[src/rtl/music_pkg.sv]
// Shared score-entry format and note codes for the tone path
// (score player, note-to-period lookup, beeper).
package music_pkg;

  localparam int NOTE_W   = 5;
  localparam int DUR_W    = 3;
  localparam int ENTRY_W  = NOTE_W + DUR_W;
  localparam int NOTE_MSB = 7;
  localparam int NOTE_LSB = 3;
  localparam int DUR_MSB  = 2;
  localparam int DUR_LSB  = 0;

  localparam logic [NOTE_W-1:0] NOTE_REST = 5'd0;
  localparam logic [NOTE_W-1:0] NOTE_END  = 5'd31;

  localparam logic [NOTE_W-1:0] L1 = 5'd1;
  localparam logic [NOTE_W-1:0] L2 = 5'd2;
  localparam logic [NOTE_W-1:0] L3 = 5'd3;
  localparam logic [NOTE_W-1:0] L4 = 5'd4;
  localparam logic [NOTE_W-1:0] L5 = 5'd5;
  localparam logic [NOTE_W-1:0] L6 = 5'd6;
  localparam logic [NOTE_W-1:0] L7 = 5'd7;
  localparam logic [NOTE_W-1:0] M1 = 5'd8;
  localparam logic [NOTE_W-1:0] M2 = 5'd9;
  localparam logic [NOTE_W-1:0] M3 = 5'd10;
  localparam logic [NOTE_W-1:0] M4 = 5'd11;
  localparam logic [NOTE_W-1:0] M5 = 5'd12;
  localparam logic [NOTE_W-1:0] M6 = 5'd13;
  localparam logic [NOTE_W-1:0] M7 = 5'd14;
  localparam logic [NOTE_W-1:0] H1 = 5'd15;
  localparam logic [NOTE_W-1:0] H2 = 5'd16;
  localparam logic [NOTE_W-1:0] H3 = 5'd17;
  localparam logic [NOTE_W-1:0] H4 = 5'd18;
  localparam logic [NOTE_W-1:0] H5 = 5'd19;
  localparam logic [NOTE_W-1:0] H6 = 5'd20;
  localparam logic [NOTE_W-1:0] H7 = 5'd21;

  typedef enum logic {
    S_IDLE,
    S_PLAY
  } state_e;

  function automatic logic entry_is_end(input logic [ENTRY_W-1:0] e);
    return e[NOTE_MSB:NOTE_LSB] == NOTE_END;
  endfunction

  // Unassigned codes (above H7, including END) sound as rest.
  function automatic logic [NOTE_W-1:0] entry_note(input logic [ENTRY_W-1:0] e);
    logic [NOTE_W-1:0] raw;
    raw = e[NOTE_MSB:NOTE_LSB];
    return (raw > H7) ? NOTE_REST : raw;
  endfunction

  function automatic logic [DUR_W-1:0] entry_dur(input logic [ENTRY_W-1:0] e);
    return e[DUR_MSB:DUR_LSB];
  endfunction

endpackage

[src/rtl/music_score_rom.sv]
// Combinational score ROM. VARIANT selects the built-in score:
// 0 = production tune, 1 = short test score, 2 = END at entry 0.
module music_score_rom
  import music_pkg::*;
#(
  parameter int ADDR_W  = 6,
  parameter int VARIANT = 0
) (
  input  logic [ADDR_W-1:0]  addr_i,
  output logic [ENTRY_W-1:0] data_o
);

  always_comb begin
    data_o = {NOTE_END, 3'd0};
    if (VARIANT == 1) begin
      case (int'(addr_i))
        0:       data_o = {M1, 3'd1};
        1:       data_o = {M5, 3'd0};
        2:       data_o = {NOTE_REST, 3'd0};
        default: data_o = {NOTE_END, 3'd0};
      endcase
    end else if (VARIANT == 2) begin
      case (int'(addr_i))
        0:       data_o = {NOTE_END, 3'd0};
        1:       data_o = {M5, 3'd1};
        default: data_o = {NOTE_END, 3'd0};
      endcase
    end else begin
      case (int'(addr_i))
        0:       data_o = {M1, 3'd1};
        1:       data_o = {M1, 3'd1};
        2:       data_o = {M5, 3'd1};
        3:       data_o = {M5, 3'd1};
        4:       data_o = {M6, 3'd1};
        5:       data_o = {M6, 3'd1};
        6:       data_o = {M5, 3'd3};
        7:       data_o = {M4, 3'd1};
        8:       data_o = {M4, 3'd1};
        9:       data_o = {M3, 3'd1};
        10:      data_o = {M3, 3'd1};
        11:      data_o = {M2, 3'd1};
        12:      data_o = {M2, 3'd1};
        13:      data_o = {M1, 3'd3};
        14:      data_o = {NOTE_REST, 3'd3};
        default: data_o = {NOTE_END, 3'd0};
      endcase
    end
  end

endmodule

[src/rtl/music_score_player.sv]
// Walks the score ROM and drives the registered note code `choose`,
// with play/pause, stop, optional looping and an end-of-note silence gap.
module music_score_player
  import music_pkg::*;
#(
  parameter int CLK_HZ      = 12_000_000,
  parameter int UNIT_HZ     = 8,
  parameter int GAP_CYC     = 120_000,
  parameter int ADDR_W      = 6,
  parameter int SCORE_LEN   = 64,
  parameter int CNT_W       = 24,
  parameter int ROM_VARIANT = 0
) (
  input  logic              clk,
  input  logic              rst_n,
  input  logic              play,
  input  logic              stop,
  input  logic              loop_en,
  output logic [NOTE_W-1:0] choose,
  output logic [ADDR_W-1:0] addr,
  output logic              busy,
  output logic              done
);

  localparam logic [CNT_W-1:0]  UNIT_CYC  = CNT_W'(CLK_HZ / UNIT_HZ);
  localparam logic [CNT_W-1:0]  GAP_LEN   = CNT_W'(GAP_CYC);
  localparam logic [ADDR_W-1:0] LAST_ADDR = ADDR_W'(SCORE_LEN - 1);

  state_e              state_q, state_d;
  logic [ADDR_W-1:0]   addr_q, addr_d;
  logic [CNT_W-1:0]    cnt_q, cnt_d;
  logic [NOTE_W-1:0]   choose_q, choose_d;
  logic                done_q, done_d;

  logic [ENTRY_W-1:0]  cur_entry, nxt_entry, first_entry;
  logic [ADDR_W-1:0]   nxt_addr;
  logic [CNT_W-1:0]    note_len, cnt_inc;
  logic                score_over;

  assign nxt_addr = addr_q + ADDR_W'(1);

  // Separate read ports for the current, following and first entries so a
  // note change (or loop restart) loads the new note on the same edge.
  music_score_rom #(.ADDR_W(ADDR_W), .VARIANT(ROM_VARIANT)) u_rom_cur (
    .addr_i (addr_q),
    .data_o (cur_entry)
  );

  music_score_rom #(.ADDR_W(ADDR_W), .VARIANT(ROM_VARIANT)) u_rom_nxt (
    .addr_i (nxt_addr),
    .data_o (nxt_entry)
  );

  music_score_rom #(.ADDR_W(ADDR_W), .VARIANT(ROM_VARIANT)) u_rom_first (
    .addr_i ('0),
    .data_o (first_entry)
  );

  assign note_len   = (CNT_W'(entry_dur(cur_entry)) + CNT_W'(1)) * UNIT_CYC;
  assign cnt_inc    = cnt_q + CNT_W'(1);
  assign score_over = (addr_q == LAST_ADDR) || entry_is_end(nxt_entry);

  always_ff @(posedge clk or negedge rst_n) begin
    if (!rst_n) begin
      state_q  <= S_IDLE;
      addr_q   <= '0;
      cnt_q    <= '0;
      choose_q <= NOTE_REST;
      done_q   <= 1'b0;
    end else begin
      state_q  <= state_d;
      addr_q   <= addr_d;
      cnt_q    <= cnt_d;
      choose_q <= choose_d;
      done_q   <= done_d;
    end
  end

  always_comb begin
    state_d  = state_q;
    addr_d   = addr_q;
    cnt_d    = cnt_q;
    choose_d = choose_q;
    done_d   = 1'b0;
    if (stop) begin
      state_d  = S_IDLE;
      addr_d   = '0;
      cnt_d    = '0;
      choose_d = NOTE_REST;
    end else begin
      case (state_q)
        S_IDLE: begin
          choose_d = NOTE_REST;
          if (play) begin
            if (entry_is_end(cur_entry)) begin
              done_d = 1'b1;
              addr_d = '0;
            end else begin
              state_d  = S_PLAY;
              cnt_d    = '0;
              choose_d = entry_note(cur_entry);
            end
          end
        end
        S_PLAY: begin
          if (!play) begin
            choose_d = NOTE_REST;
          end else if (cnt_q == note_len - CNT_W'(1)) begin
            cnt_d = '0;
            if (!score_over) begin
              addr_d   = nxt_addr;
              choose_d = entry_note(nxt_entry);
            end else if (loop_en && !entry_is_end(first_entry)) begin
              addr_d   = '0;
              choose_d = entry_note(first_entry);
            end else begin
              state_d  = S_IDLE;
              addr_d   = '0;
              choose_d = NOTE_REST;
              done_d   = 1'b1;
            end
          end else begin
            // choose tracks the count it will sit beside after this edge.
            cnt_d    = cnt_inc;
            choose_d = (cnt_inc < note_len - GAP_LEN) ? entry_note(cur_entry) : NOTE_REST;
          end
        end
        default: begin
          state_d  = S_IDLE;
          addr_d   = '0;
          cnt_d    = '0;
          choose_d = NOTE_REST;
        end
      endcase
    end
  end

  always_comb begin
    busy   = (state_q != S_IDLE);
    choose = choose_q;
    addr   = addr_q;
    done   = done_q;
  end

endmodule

[config.mk]
export PLATFORM = asap7
export DESIGN_NAME = music_score_player
export DESIGN_NICKNAME = d
export VERILOG_FILES = /design/src/rtl/music_pkg.sv /design/src/rtl/music_score_rom.sv /design/src/rtl/music_score_player.sv
export SDC_FILE = /design/constraint.sdc
export NUM_CORES = 1
export LEC_CHECK = 0
export BUFFER_PORTS_ARGS = -buffer_cell BUFx3_ASAP7_75t_R
export CORE_ASPECT_RATIO = 1.75
export CORE_UTILIZATION = 47
export CORNER = BC
export DETAILED_ROUTE_END_ITERATION = 12
export GPL_ROUTABILITY_DRIVEN = 0
export PLACE_DENSITY = 0.67
export SLEW_MARGIN = 20
export SYNTH_ARGS = -nofsm -noshare
export SYNTH_HDL_FRONTEND = slang
export SYNTH_SLANG_ARGS = --single-unit
[constraint.sdc]
# times in ps, capacitances in fF
create_clock -name clk -period 450 [get_ports clk]
set_input_delay 22.5 -clock clk [delete_from_list [all_inputs] [get_ports clk]]
set_output_delay 22.5 -clock clk [all_outputs]
set_load 1 [all_outputs]
==> results of run 1 <==
## layout by cell type (no fill, tap or decap), types with 10 or more instances in the layout
| master | instances |
|---|---|
| OR2x2 | 17 |
| NOR2x1 | 14 |
| AO21x1 | 30 |
| OAI21x1 | 18 |
| AND3x1 | 15 |
| AND2x2 | 11 |
| OR4x1 | 17 |
| OA21x2 | 16 |
| TIEHIx1 | 34 |
| XNOR2x2 | 14 |
| BUFx3 | 14 |
| INVx1 | 26 |
| DFFASRHQNx1 | 34 |
| OR3x1 | 10 |
## state kept, by name, indices dropped and copies added, names as in the netlist
register,count
addr,4
busy,1
choose,4
cnt_q,24
done,1
## cells in the mapped netlist, types with 9 or more instances
cell type | instances | area, um^2
BUFx2 | 10 | 0.729
AND3x1 | 15 | 1.31
AND2x2 | 11 | 0.962
XNOR2x2 | 14 | 2.25
INVx1 | 26 | 1.14
AO21x1 | 30 | 2.62
NAND2x1 | 9 | 0.787
OR3x1 | 10 | 0.875
NOR2x1 | 14 | 1.22
OR2x2 | 17 | 1.49
DFFASRHQNx1 | 34 | 12.9
OR4x1 | 17 | 1.74
OA21x2 | 16 | 1.63
OAI21x1 | 18 | 2.10
## metal layers
layer,share of wire [%],vias up,GRT usage [%]
M7,0,-,0
M6,0,0,0
M5,3.6,0,3.34
M4,6.5,24,1.64
M3,58,187,20.9
M2,32,1926,15.9
M1,-,1248,-
## cells by family after synthesis
group,Yosys count,share of synthesized area (%)
buf+inv,50,8.07
other cells,2,0.202
fa+ha+maj,1,0.303
compound gates,109,29.3
xor+xnor,17,6.36
flops,34,29.7
simple gates,118,26.0
## worst max-delay path by stage
stage / start / to / slack (ps) / cells after the start
finish: cnt_q[0] / choose[2] / 74 / 10
global route: cnt_q[0] / choose[2] / 65 / 10
CTS: cnt_q[0] / choose[2] / 78 / 10
detailed placement: cnt_q[0] / choose[2] / 81 / 10
global placement: cnt_q[0] / choose[2] / 83 / 10
floorplan: cnt_q[0] / choose[2] / 116 / 11
## area by class of cell
| type | instances | area share [%] |
|---|---|---|
| timing repair buffer | 19 | 3.32 |
| multi-input combinational | 245 | 56.1 |
| tie | 37 | 3.38 |
| inverter | 28 | 2.68 |
| tap | 92 | 5.60 |
| sequential | 34 | 26.9 |
| clock buffer | 8 | 2.07 |
## stage by stage
step / hold WS [ps] / cell area [um^2] / std cells / power (mW) / util, %
final: 7.74 / 47.9 / 463 / 0.248 / 53.7
after global routing: 6.58 / 47.9 / 463 / 0.258 / 53.7
after CTS: 0.131 / 47.8 / 461 / 0.249 / 53.6
after detailed placement: 33.6 / 46.6 / 450 / 0.156 / 52.2
after global placement: 33.6 / 46.6 / 450 / 0.156 / 52.2
after floorplan: 5.60 / 44.9 / 366 / 0.147 / -
## where the power goes
group / leakage (nW) / internal, mW / switching, mW
combinational: 21.6 / 0.0294 / 0.0285
sequential: 3.45 / 0.0788 / 0.0187
clock: 0.805 / 0.0542 / 0.0388
total: 25.8 / 0.162 / 0.0860
## worst max-delay path, delay by kind of cell (launching register included)
family	cells	cell delay (ps)
xor+xnor	1	24
flops	1	60
compound gates	5	96
simple gates	4	177
## what timing repair did
| item | in CTS | in global routing |
|---|---|---|
| hold buffers | 3 | 2 |
| endpoints found under the hold margin | 35 | 4 |
| setup buffers | 0 | 0 |
==> summary.txt, run 1 <==
Total CTS buffers = 5
Maximum vdd drop = 1.17 mV
Global-route wire length before repair = 1510 um
Setup Skew = 2.96 ps
Cell count of the worst reg-to-reg path = 10
Register area share after synthesis = 29.7%
Worst reg2reg path startpoint = cnt_q[0]
Area grow syn2layout = 10.6%
Total GRT Usage = 8.70%
WP data arrival = 404 ps
Antenna cells = 0
Final hold viol count = 0
Netlist Area Pre-Place = 43.3 um^2
Final setup TNS = 0 ps
Vias per inst = 7.31
Dpl hpwl = 711 um
Synth Warn # = 1
Die area = 136 um^2
Synthesis-stage register bit count = 34
Crit path max fanout = 15
Hold Path Cell Cnt = 3
CORE AREA = 89.2 um^2
FP Rows = 46
Final nets = 375
Slew Limit Fails = 0
Worst skew pair latency = 42 ps
Outcome = completed
GRT overflow = 0
Detail Route Antenna Nets = 0
FILL cells = 470
Reg area = 12.9 um^2
Worst setup SP type = register
CP required = 478 ps
Worst slew pin tran = 100 ps
Worst-path cell chain = OR5x2, OR4x2, OR4x1, XNOR2x1, OA21x2, AOI211x1, AO32x1, AO21x1, AND5x1, AO21x2
Crit path time final = 376 ps
Worst Hold Path EP = busy
Max-Cap Viols = 0
Routed WL = 949 um
DR WL/cell = 2.05 um
Port buffer count = 14
Hold_sp = play
Drt drc = 0
Mean Syn Cell Area = 0.131 um^2
Crit-path max cell delay = 60 ps
Leakage = 25.8 nW
RSZ-0062 raised after global routing = no
Netlist cell types = 44
Die span in x = 9.26 um
R2R Path End = choose[2]
First-pass iteration count of the detailed router = 4
Fmax = 2660 MHz
PD cells = 5180 nW/um^2
Vias in the first global route = 3152
Slowest-stage cell, CP = DFFASRHQNx1
Critical path class = reg -> reg
Clock root cell = BUFx4
Die H = 14.7 um
Bufs on Longest Clock Path = 2
Fin worst setup slack = 73.9 ps
M3 WL post-DR = 546 um
Area occupied by multi-input gates = 26.9 um^2
Clock sink count = 34
Share of cells above drive strength 1 = 31.0%
Via Count = 3385
Final period util = 83.6%
Clock transition at path regs = 16 ps
Worst min path class = in -> reg
M4 routed WL = 62 um
Post-CTS resize count = 0
H-tree levels = 2
Slew headroom = 68.7%
Cells after Synth = 331
Initial Utilization = 48.6%
Pre-CTS WS = 81.4 ps
TritonCTS clock tree = done
Post-synth top flop = DFFASRHQNx1
CP Capture Type = register
Num ports = 18
Final setup viols = 0
Largest net degree at the start of global routing = 34
Synth async-reset ratio = 100%
DRT iter0 DRCs = 62
FF-to-FF setup slack = 74 ps
M2 Wirelength = 305 um
(Power assumes the default switching activity.)
==> run 2: changes to the inputs <==
Settings changed: ABC_AREA from default to 1, PLACE_DENSITY 0.67 to 0.69.
Clock period 450 ps to 330 ps, I/O delays scaled along.
==> summary.txt, run 2 <==
Clock root cell = BUFx4
Cells after Synth = 403 (+22%)
Critical path class = reg -> reg
Commonest cells in the netlist = 67 x INVx1, 63 x NAND2x1, 51 x NOR2x1
Bufs on Longest Clock Path = 2 (unchanged)
Vias in the first global route = 3384 (+7.4%)
Netlist Area Pre-Place = 47.9 um^2 (+10%)
Crit-path max cell delay = 65 ps (+5 ps)
Share of cells above drive strength 1 = 21.7% (-9.3 points)
Post-synth top flop = DFFASRHQNx1
Worst path bufs/invs = 2 (+2)
Top-area cell type share of the netlist area = 26.9% (-2.8 points)
Mean Syn Cell Area = 0.119 um^2 (-9.3%)
FILL cells = 561 (+19%)
Reg area = 12.9 um^2 (unchanged)
Area grow syn2layout = 13.7%
Post-CTS Setup Bufs = 0 (unchanged)
First-pass iteration count of the detailed router = 4 (unchanged)
GRT overflow = 0 (unchanged)
Die area = 148 um^2 (+8.6%)
PD cells = 5150 nW/um^2 (-0.56%)
Synth Warn # = 1 (unchanged)
Num ports = 18 (unchanged)
Most frequent cell after synthesis = INVx1
Slew headroom = 77.4% (+8.7 points)
Worst slew pin tran = 72.2 ps (-27.9 ps)
Die H = 15.4 um (+4.4%)
Routed WL = 1100 um (+16%)
Port buffer count = 14 (unchanged)
Final setup TNS = 0 ps (unchanged)
Largest register FFs = 24 (unchanged)
Worst-path cell chain = INVx3, NOR2x2, NAND2x1, NAND2x2, NOR2x2, INVx4, AOI21x1, NOR2x1, NAND3x1, NOR2x1, AOI21x1, OAI21x1, AO21x1, AOI21x1
Top reg by flops = cnt_q
Maximum vdd drop = 2.09 mV (+79%)
Most common cell after layout, fill and taps aside = INVx1
Outcome = completed
Clock sink count = 34 (unchanged)
TritonCTS clock tree = done
Global-route wire length before repair = 1700 um (+13%)
Slowest-stage cell, CP = DFFASRHQNx1
Kind of cell adding the most delay to the critical path = simple AND/OR/NAND/NOR gates
Cell repeated most along the worst path = AOI21x1
Cell area after layout = 54.4 um^2 (+14%)
DR WL/cell = 1.97 um (-4.1%)
CP required = 357 ps (-121 ps)
Dpl hpwl = 914 um (+29%)
Yosys top cell by area = DFFASRHQNx1
Register area share after synthesis = 26.9% (-2.8 points)
Antenna cells = 0 (unchanged)
Synth async-reset ratio = 100% (unchanged)
Synthesis-stage register bit count = 34 (unchanged)
Total GRT Usage = 9.60% (+0.90 points)
CP Capture Type = register
Detail Route Antenna Nets = 0 (unchanged)
Crit path time final = 310 ps (-66.3 ps)
FP Rows = 49 (+6.5%)
Leakage = 29.3 nW (+13%)
H-tree levels = 2 (unchanged)
Die span in x = 9.63 um (+4.0%)
Total CTS buffers = 5 (unchanged)
Via Count = 3482 (+2.9%)
WP data arrival = 337 ps (-67 ps)
Crit path max fanout = 7 (-8)
Netlist cell types = 34 (-23%)
Slew Limit Fails = 0 (unchanged)
Most frequent cells in the layout = 67 x INVx1, 63 x NAND2x1, 51 x NOR2x1
Area after DPL = 52.9 um^2 (+14%)
Clock transition at path regs = 16 ps (about the same)
Final period util = 93.9% (+10 points)
Fmax = 3230 MHz (+21%)
Worst setup SP type = register
Setup Skew = 3.11 ps (+0.153 ps)
Area contributors post-synth = DFFASRHQNx1 27%, NAND2x1 12%, NOR2x1 9.3%
Worst min path class = in -> reg
Final nets = 466 (+24%)
Final hold viol count = 0 (unchanged)
CORE AREA = 100 um^2 (+12%)
Worst skew pair latency = 42 ps (about the same)
DRT iter0 DRCs = 21 (-66%)
Largest net degree at the start of global routing = 22 (-35%)
RSZ-0062 raised after global routing = no
Final setup viols = 0 (unchanged)
Vias per inst = 6.23 (-15%)
Max-Cap Viols = 0 (unchanged)
Initial Utilization = 47.9% (-0.72 points)
Area occupied by multi-input gates = 30.2 um^2 (+12%)
Drt drc = 0 (unchanged)
-- run 2: cell count changes after synthesis, sizes merged, moves of 9 or more --
cell   previous run  this run
XNOR2            16         0
AOI21             3        22
NAND3             0        11
OA21             16         3
BUF              22        13
OR3              15         0
INV              28        75
OR4              19         3
NOR2             14        60
AO21             33        17
NAND2             9        73
OR2              17         0
-- run 2: worst reg2reg max path, stage by stage, from the launching register on --
cell and delay (ps):
DFFASRHQNx1 65, INVx3 22, NOR2x2 11, NAND2x1 19
NAND2x2 19, NOR2x2 26, INVx4 17, AOI21x1 16
NOR2x1 14, NAND3x1 15, NOR2x1 14, AOI21x1 10
OAI21x1 16, AO21x1 22, AOI21x1 10
-- run 2: path summary, 6_finish.rpt --
| check | from | slack, ps | cells after the start | to |
|---|---|---|---|---|
| min reg2reg | cnt_q[23] | 53 | 2 | cnt_q[23] |
| min in group asynchronous | rst_n | 8 | 4 | cnt_q[1] |
| max in group asynchronous | rst_n | 269 | 5 | addr[2] |
| max | addr[1] | 20 | 14 | choose[0] |
| max reg2reg | addr[1] | 20 | 14 | choose[0] |
| min | play | 5 | 4 | choose[0] |
-- run 2: cells by family after synthesis --
group	count (synthesis)	share of synthesized area [%]
XOR/XNOR	7	2.34
AO/OA/AOI/OAI	90	21.7
flip-flops	34	26.9
buffers and inverters	88	9.81
other	2	0.183
AND/OR/NAND/NOR	181	38.8
adder cells (fa/ha/maj)	1	0.274
-- run 2: what timing repair did --
item | 4_1_cts | 5_1_grt
endpoints found under the setup margin | 0 | 0
endpoints found under the hold margin | 40 | 0
hold buffers | 8 | 0
resized for setup | 0 | 0
-- run 2: layout make-up --
class,instances,share of cell area (%)
Inverter,75,6.37
Multi-Input combinational cell,279,55.5
Sequential cell,34,23.7
Timing Repair Buffer,29,4.45
Clock buffer,7,1.79
Tie cell,37,2.97
Tap cell,98,5.25
-- run 2: metrics by stage --
stage                     cells  total power, mW  hold WS, ps  util, %  setup slack, ps
final                       559            0.281         4.65     54.4             20.2
after global placement      544            0.152         27.5     52.9             27.9
after detailed placement    544            0.152         27.6     52.9             26.3
after CTS                   559            0.283         3.52     54.4             22.2
after floorplan             438            0.142       -0.403        -             57.7
after global routing        559            0.289         4.02     54.4             10.1
-- run 2: where the power goes --
| part | leakage, nW | internal (mW) | total (mW) | switching, mW |
|---|---|---|---|---|
| Clock | 0.837 | 0.0769 | 0.129 | 0.0519 |
| Sequential | 3.42 | 0.0950 | 0.102 | 0.00704 |
| Combinational | 25.0 | 0.0184 | 0.0497 | 0.0312 |
| Total | 29.3 | 0.190 | 0.281 | 0.0902 |
-- run 2: metal layers --
| metal | vias to the layer above | wire [um] | track usage, % |
|---|---|---|---|
| M1 | 1370 | - | - |
| M2 | 1920 | 302 | 15.4 |
| M3 | 165 | 707 | 25.9 |
| M4 | 27 | 52 | 1.05 |
| M5 | 0 | 36 | 2.73 |
| M6 | 0 | 0 | 0 |
| M7 | - | 0 | 0 |
==> run 3: changes to the inputs <==
Settings changed: SYNTH_HIERARCHICAL from default to 1, SYNTH_MINIMUM_KEEP_SIZE from default to 0.
==> summary.txt, run 3 <==
Outcome = completed
Cell repeated most along the worst path = NAND2x2
PD cells = 3990 nW/um^2 (-23%)
Global-route wire length before repair = 2420 um (+42%)
Clock sink count = 37 (+8.8%)
CP Capture Type = register
Vias per inst = 6.24 (+0.25%)
Final setup viols = 0 (unchanged)
Cells after Synth = 593 (+47%)
Max-Cap Viols = 0 (unchanged)
Total GRT Usage = 9.58% (-0.021 points)
Crit path max fanout = 8 (+1)
CP required = 369 ps (+11 ps)
TritonCTS clock tree = done
Crit-path max cell delay = 48 ps (-17 ps)
Critical path endpoint = cnt_q[19]
DR WL/cell = 1.87 um (-4.9%)
Routed WL = 1540 um (+40%)
Worst path bufs/invs = 4 (+2)
Antenna cells = 0 (unchanged)
Detail Route Antenna Nets = 0 (unchanged)
Clock transition at path regs = 20 ps (+4 ps)
# placed instances = 802 (+47%)
Setup Skew = 3.80 ps (+0.688 ps)
Worst reg2reg path startpoint = addr[1]
Worst-path cell chain = INVx2, XNOR2x2, AOI211x1, BUFx6f, INVx6, NAND2x2, NAND2x2, XOR2x2, AND5x1, AND4x2, NAND2x2, NAND2x2, NOR2x2, INVx2, OAI22x1
CORE AREA = 145 um^2 (+45%)
Share of cells above drive strength 1 = 33.7% (+12 points)
Die area = 202 um^2 (+37%)
Synth Warn # = 35 (+34)
Mean Syn Cell Area = 0.117 um^2 (-1.3%)
Most common cell after layout, fill and taps aside = INVx1
Crit path time final = 324 ps (+14.6 ps)
Maximum vdd drop = 1.69 mV (-19%)
Area grow syn2layout = 16.5%
Clock root cell = BUFx4
Most frequent cells in the layout = 94 x INVx1, 67 x BUFx3, 63 x NAND2x1
Die span in x = 11.2 um (+16%)
Top reg by flops = cnt_q
First-pass iteration count of the detailed router = 4 (unchanged)
Slowest-stage cell, CP = DFFASRHQNx1
Via Count = 5133 (+47%)
Worst skew pair latency = 45 ps (+3 ps)
Drt drc = 0 (unchanged)
Worst slew pin tran = 94.7 ps (+22.5 ps)
Num ports = 18 (unchanged)
Cell count of the worst reg-to-reg path = 15 (+1)
Netlist Area Pre-Place = 69.5 um^2 (+45%)
Final period util = 98.3% (+4.4 points)
Largest net degree at the start of global routing = 28 (+27%)
Largest register FFs = 24 (unchanged)
WP data arrival = 363 ps (+26 ps)
Leakage = 50.9 nW (+74%)
DRT iter0 DRCs = 95 (+350%)
Critical path class = reg -> reg
Initial Utilization = 47.8% (-0.053 points)
FP Rows = 59 (+20%)
Final setup TNS = 0 ps (unchanged)
Vias in the first global route = 5065 (+50%)
Final nets = 708 (+52%)
Worst setup SP type = register
H-tree levels = 2 (unchanged)
Die H = 18.1 um (+18%)
RSZ-0062 raised after global routing = yes
Crit path depth = 15 (+1)
Slew headroom = 70.4% (-7.0 points)
Final hold viol count = 0 (unchanged)
Kind of cell adding the most delay to the critical path = simple AND/OR/NAND/NOR gates
Worst min path class = in -> reg
Bufs on Longest Clock Path = 2 (unchanged)
Post-route insts no fill = 822 (+47%)
Port buffer count = 17 (+3)
GRT overflow = 0 (unchanged)
Slew Limit Fails = 0 (unchanged)
Total CTS buffers = 5 (unchanged)
Tot Pwr = 0.323 mW (+15%)
Start point of the critical path = addr[1]
FF-to-FF setup slack = 6 ps (-15 ps)
Dpl hpwl = 1320 um (+44%)
Fmax = 3080 MHz (-4.5%)
R2R Path End = cnt_q[19]
==> run 3: cell type report <==
class / instances / area (um^2)
clock buffer: 5 / 0.510
clock inverter: 3 / 0.262
fill: 834 / 64.4
inverter: 116 / 5.63
multi-input combinational: 413 / 48.1
sequential: 37 / 14.0
tap: 118 / 3.44
tie: 54 / 2.36
timing repair buffer: 76 / 6.74
==> run 3: timing repair <==
| item | CTS | global route |
|---|---|---|
| resized for setup | 4 | 8 |
| setup endpoints to repair | 9 | 33 |
| pin swaps | 0 | 20 |
| hold endpoints to repair | 44 | 0 |
| setup buffers | 0 | 6 |
| hold buffers | 6 | 0 |
==> run 3: worst min path at each step <==
stage,from,end,slack [ps],depth (start not counted)
after floorplan,rst_n,addr[0],-0.4,0
after global placement,rst_n,cnt_q[13],30,1
after detailed placement,rst_n,cnt_q[13],30,1
after CTS,stop,busy,0.6,4
after global routing,stop,busy,0.1,4
final,stop,busy,1,4
==> run 3: per-stage QoR <==
| stage | cell area, um^2 | setup slack (ps) | hold slack (ps) | util [%] |
|---|---|---|---|---|
| floorplan | 71.9 | -36.6 | -0.403 | - |
| global placement | 79.0 | 2.74 | 30.0 | 54.3 |
| detailed placement | 79.0 | -2.30 | 30.3 | 54.3 |
| CTS | 80.3 | 3.79 | 0.615 | 55.2 |
| global route | 81.0 | -1.33 | 0.128 | 55.7 |
| finish | 81.0 | 5.55 | 1.32 | 55.7 |
==> run 3: per-layer routing <==
layer	global-route usage (%)	wire, um
M7	0	0
M6	0	0
M3	24.9	939
M5	4.52	103
M4	1.17	69
M2	14.9	424
==> run 3: power by group <==
part	switching [mW]	internal, mW	total [mW]
combinational	0.0625	0.0397	0.102
clock	0.0703	0.0423	0.113
sequential	0.00601	0.102	0.108
==> run 3: tightest hold or removal path, delay by kind of cell <==
kind | cells | cell delay [ps]
compound gates | 2 | 18
buf+inv | 2 | 24
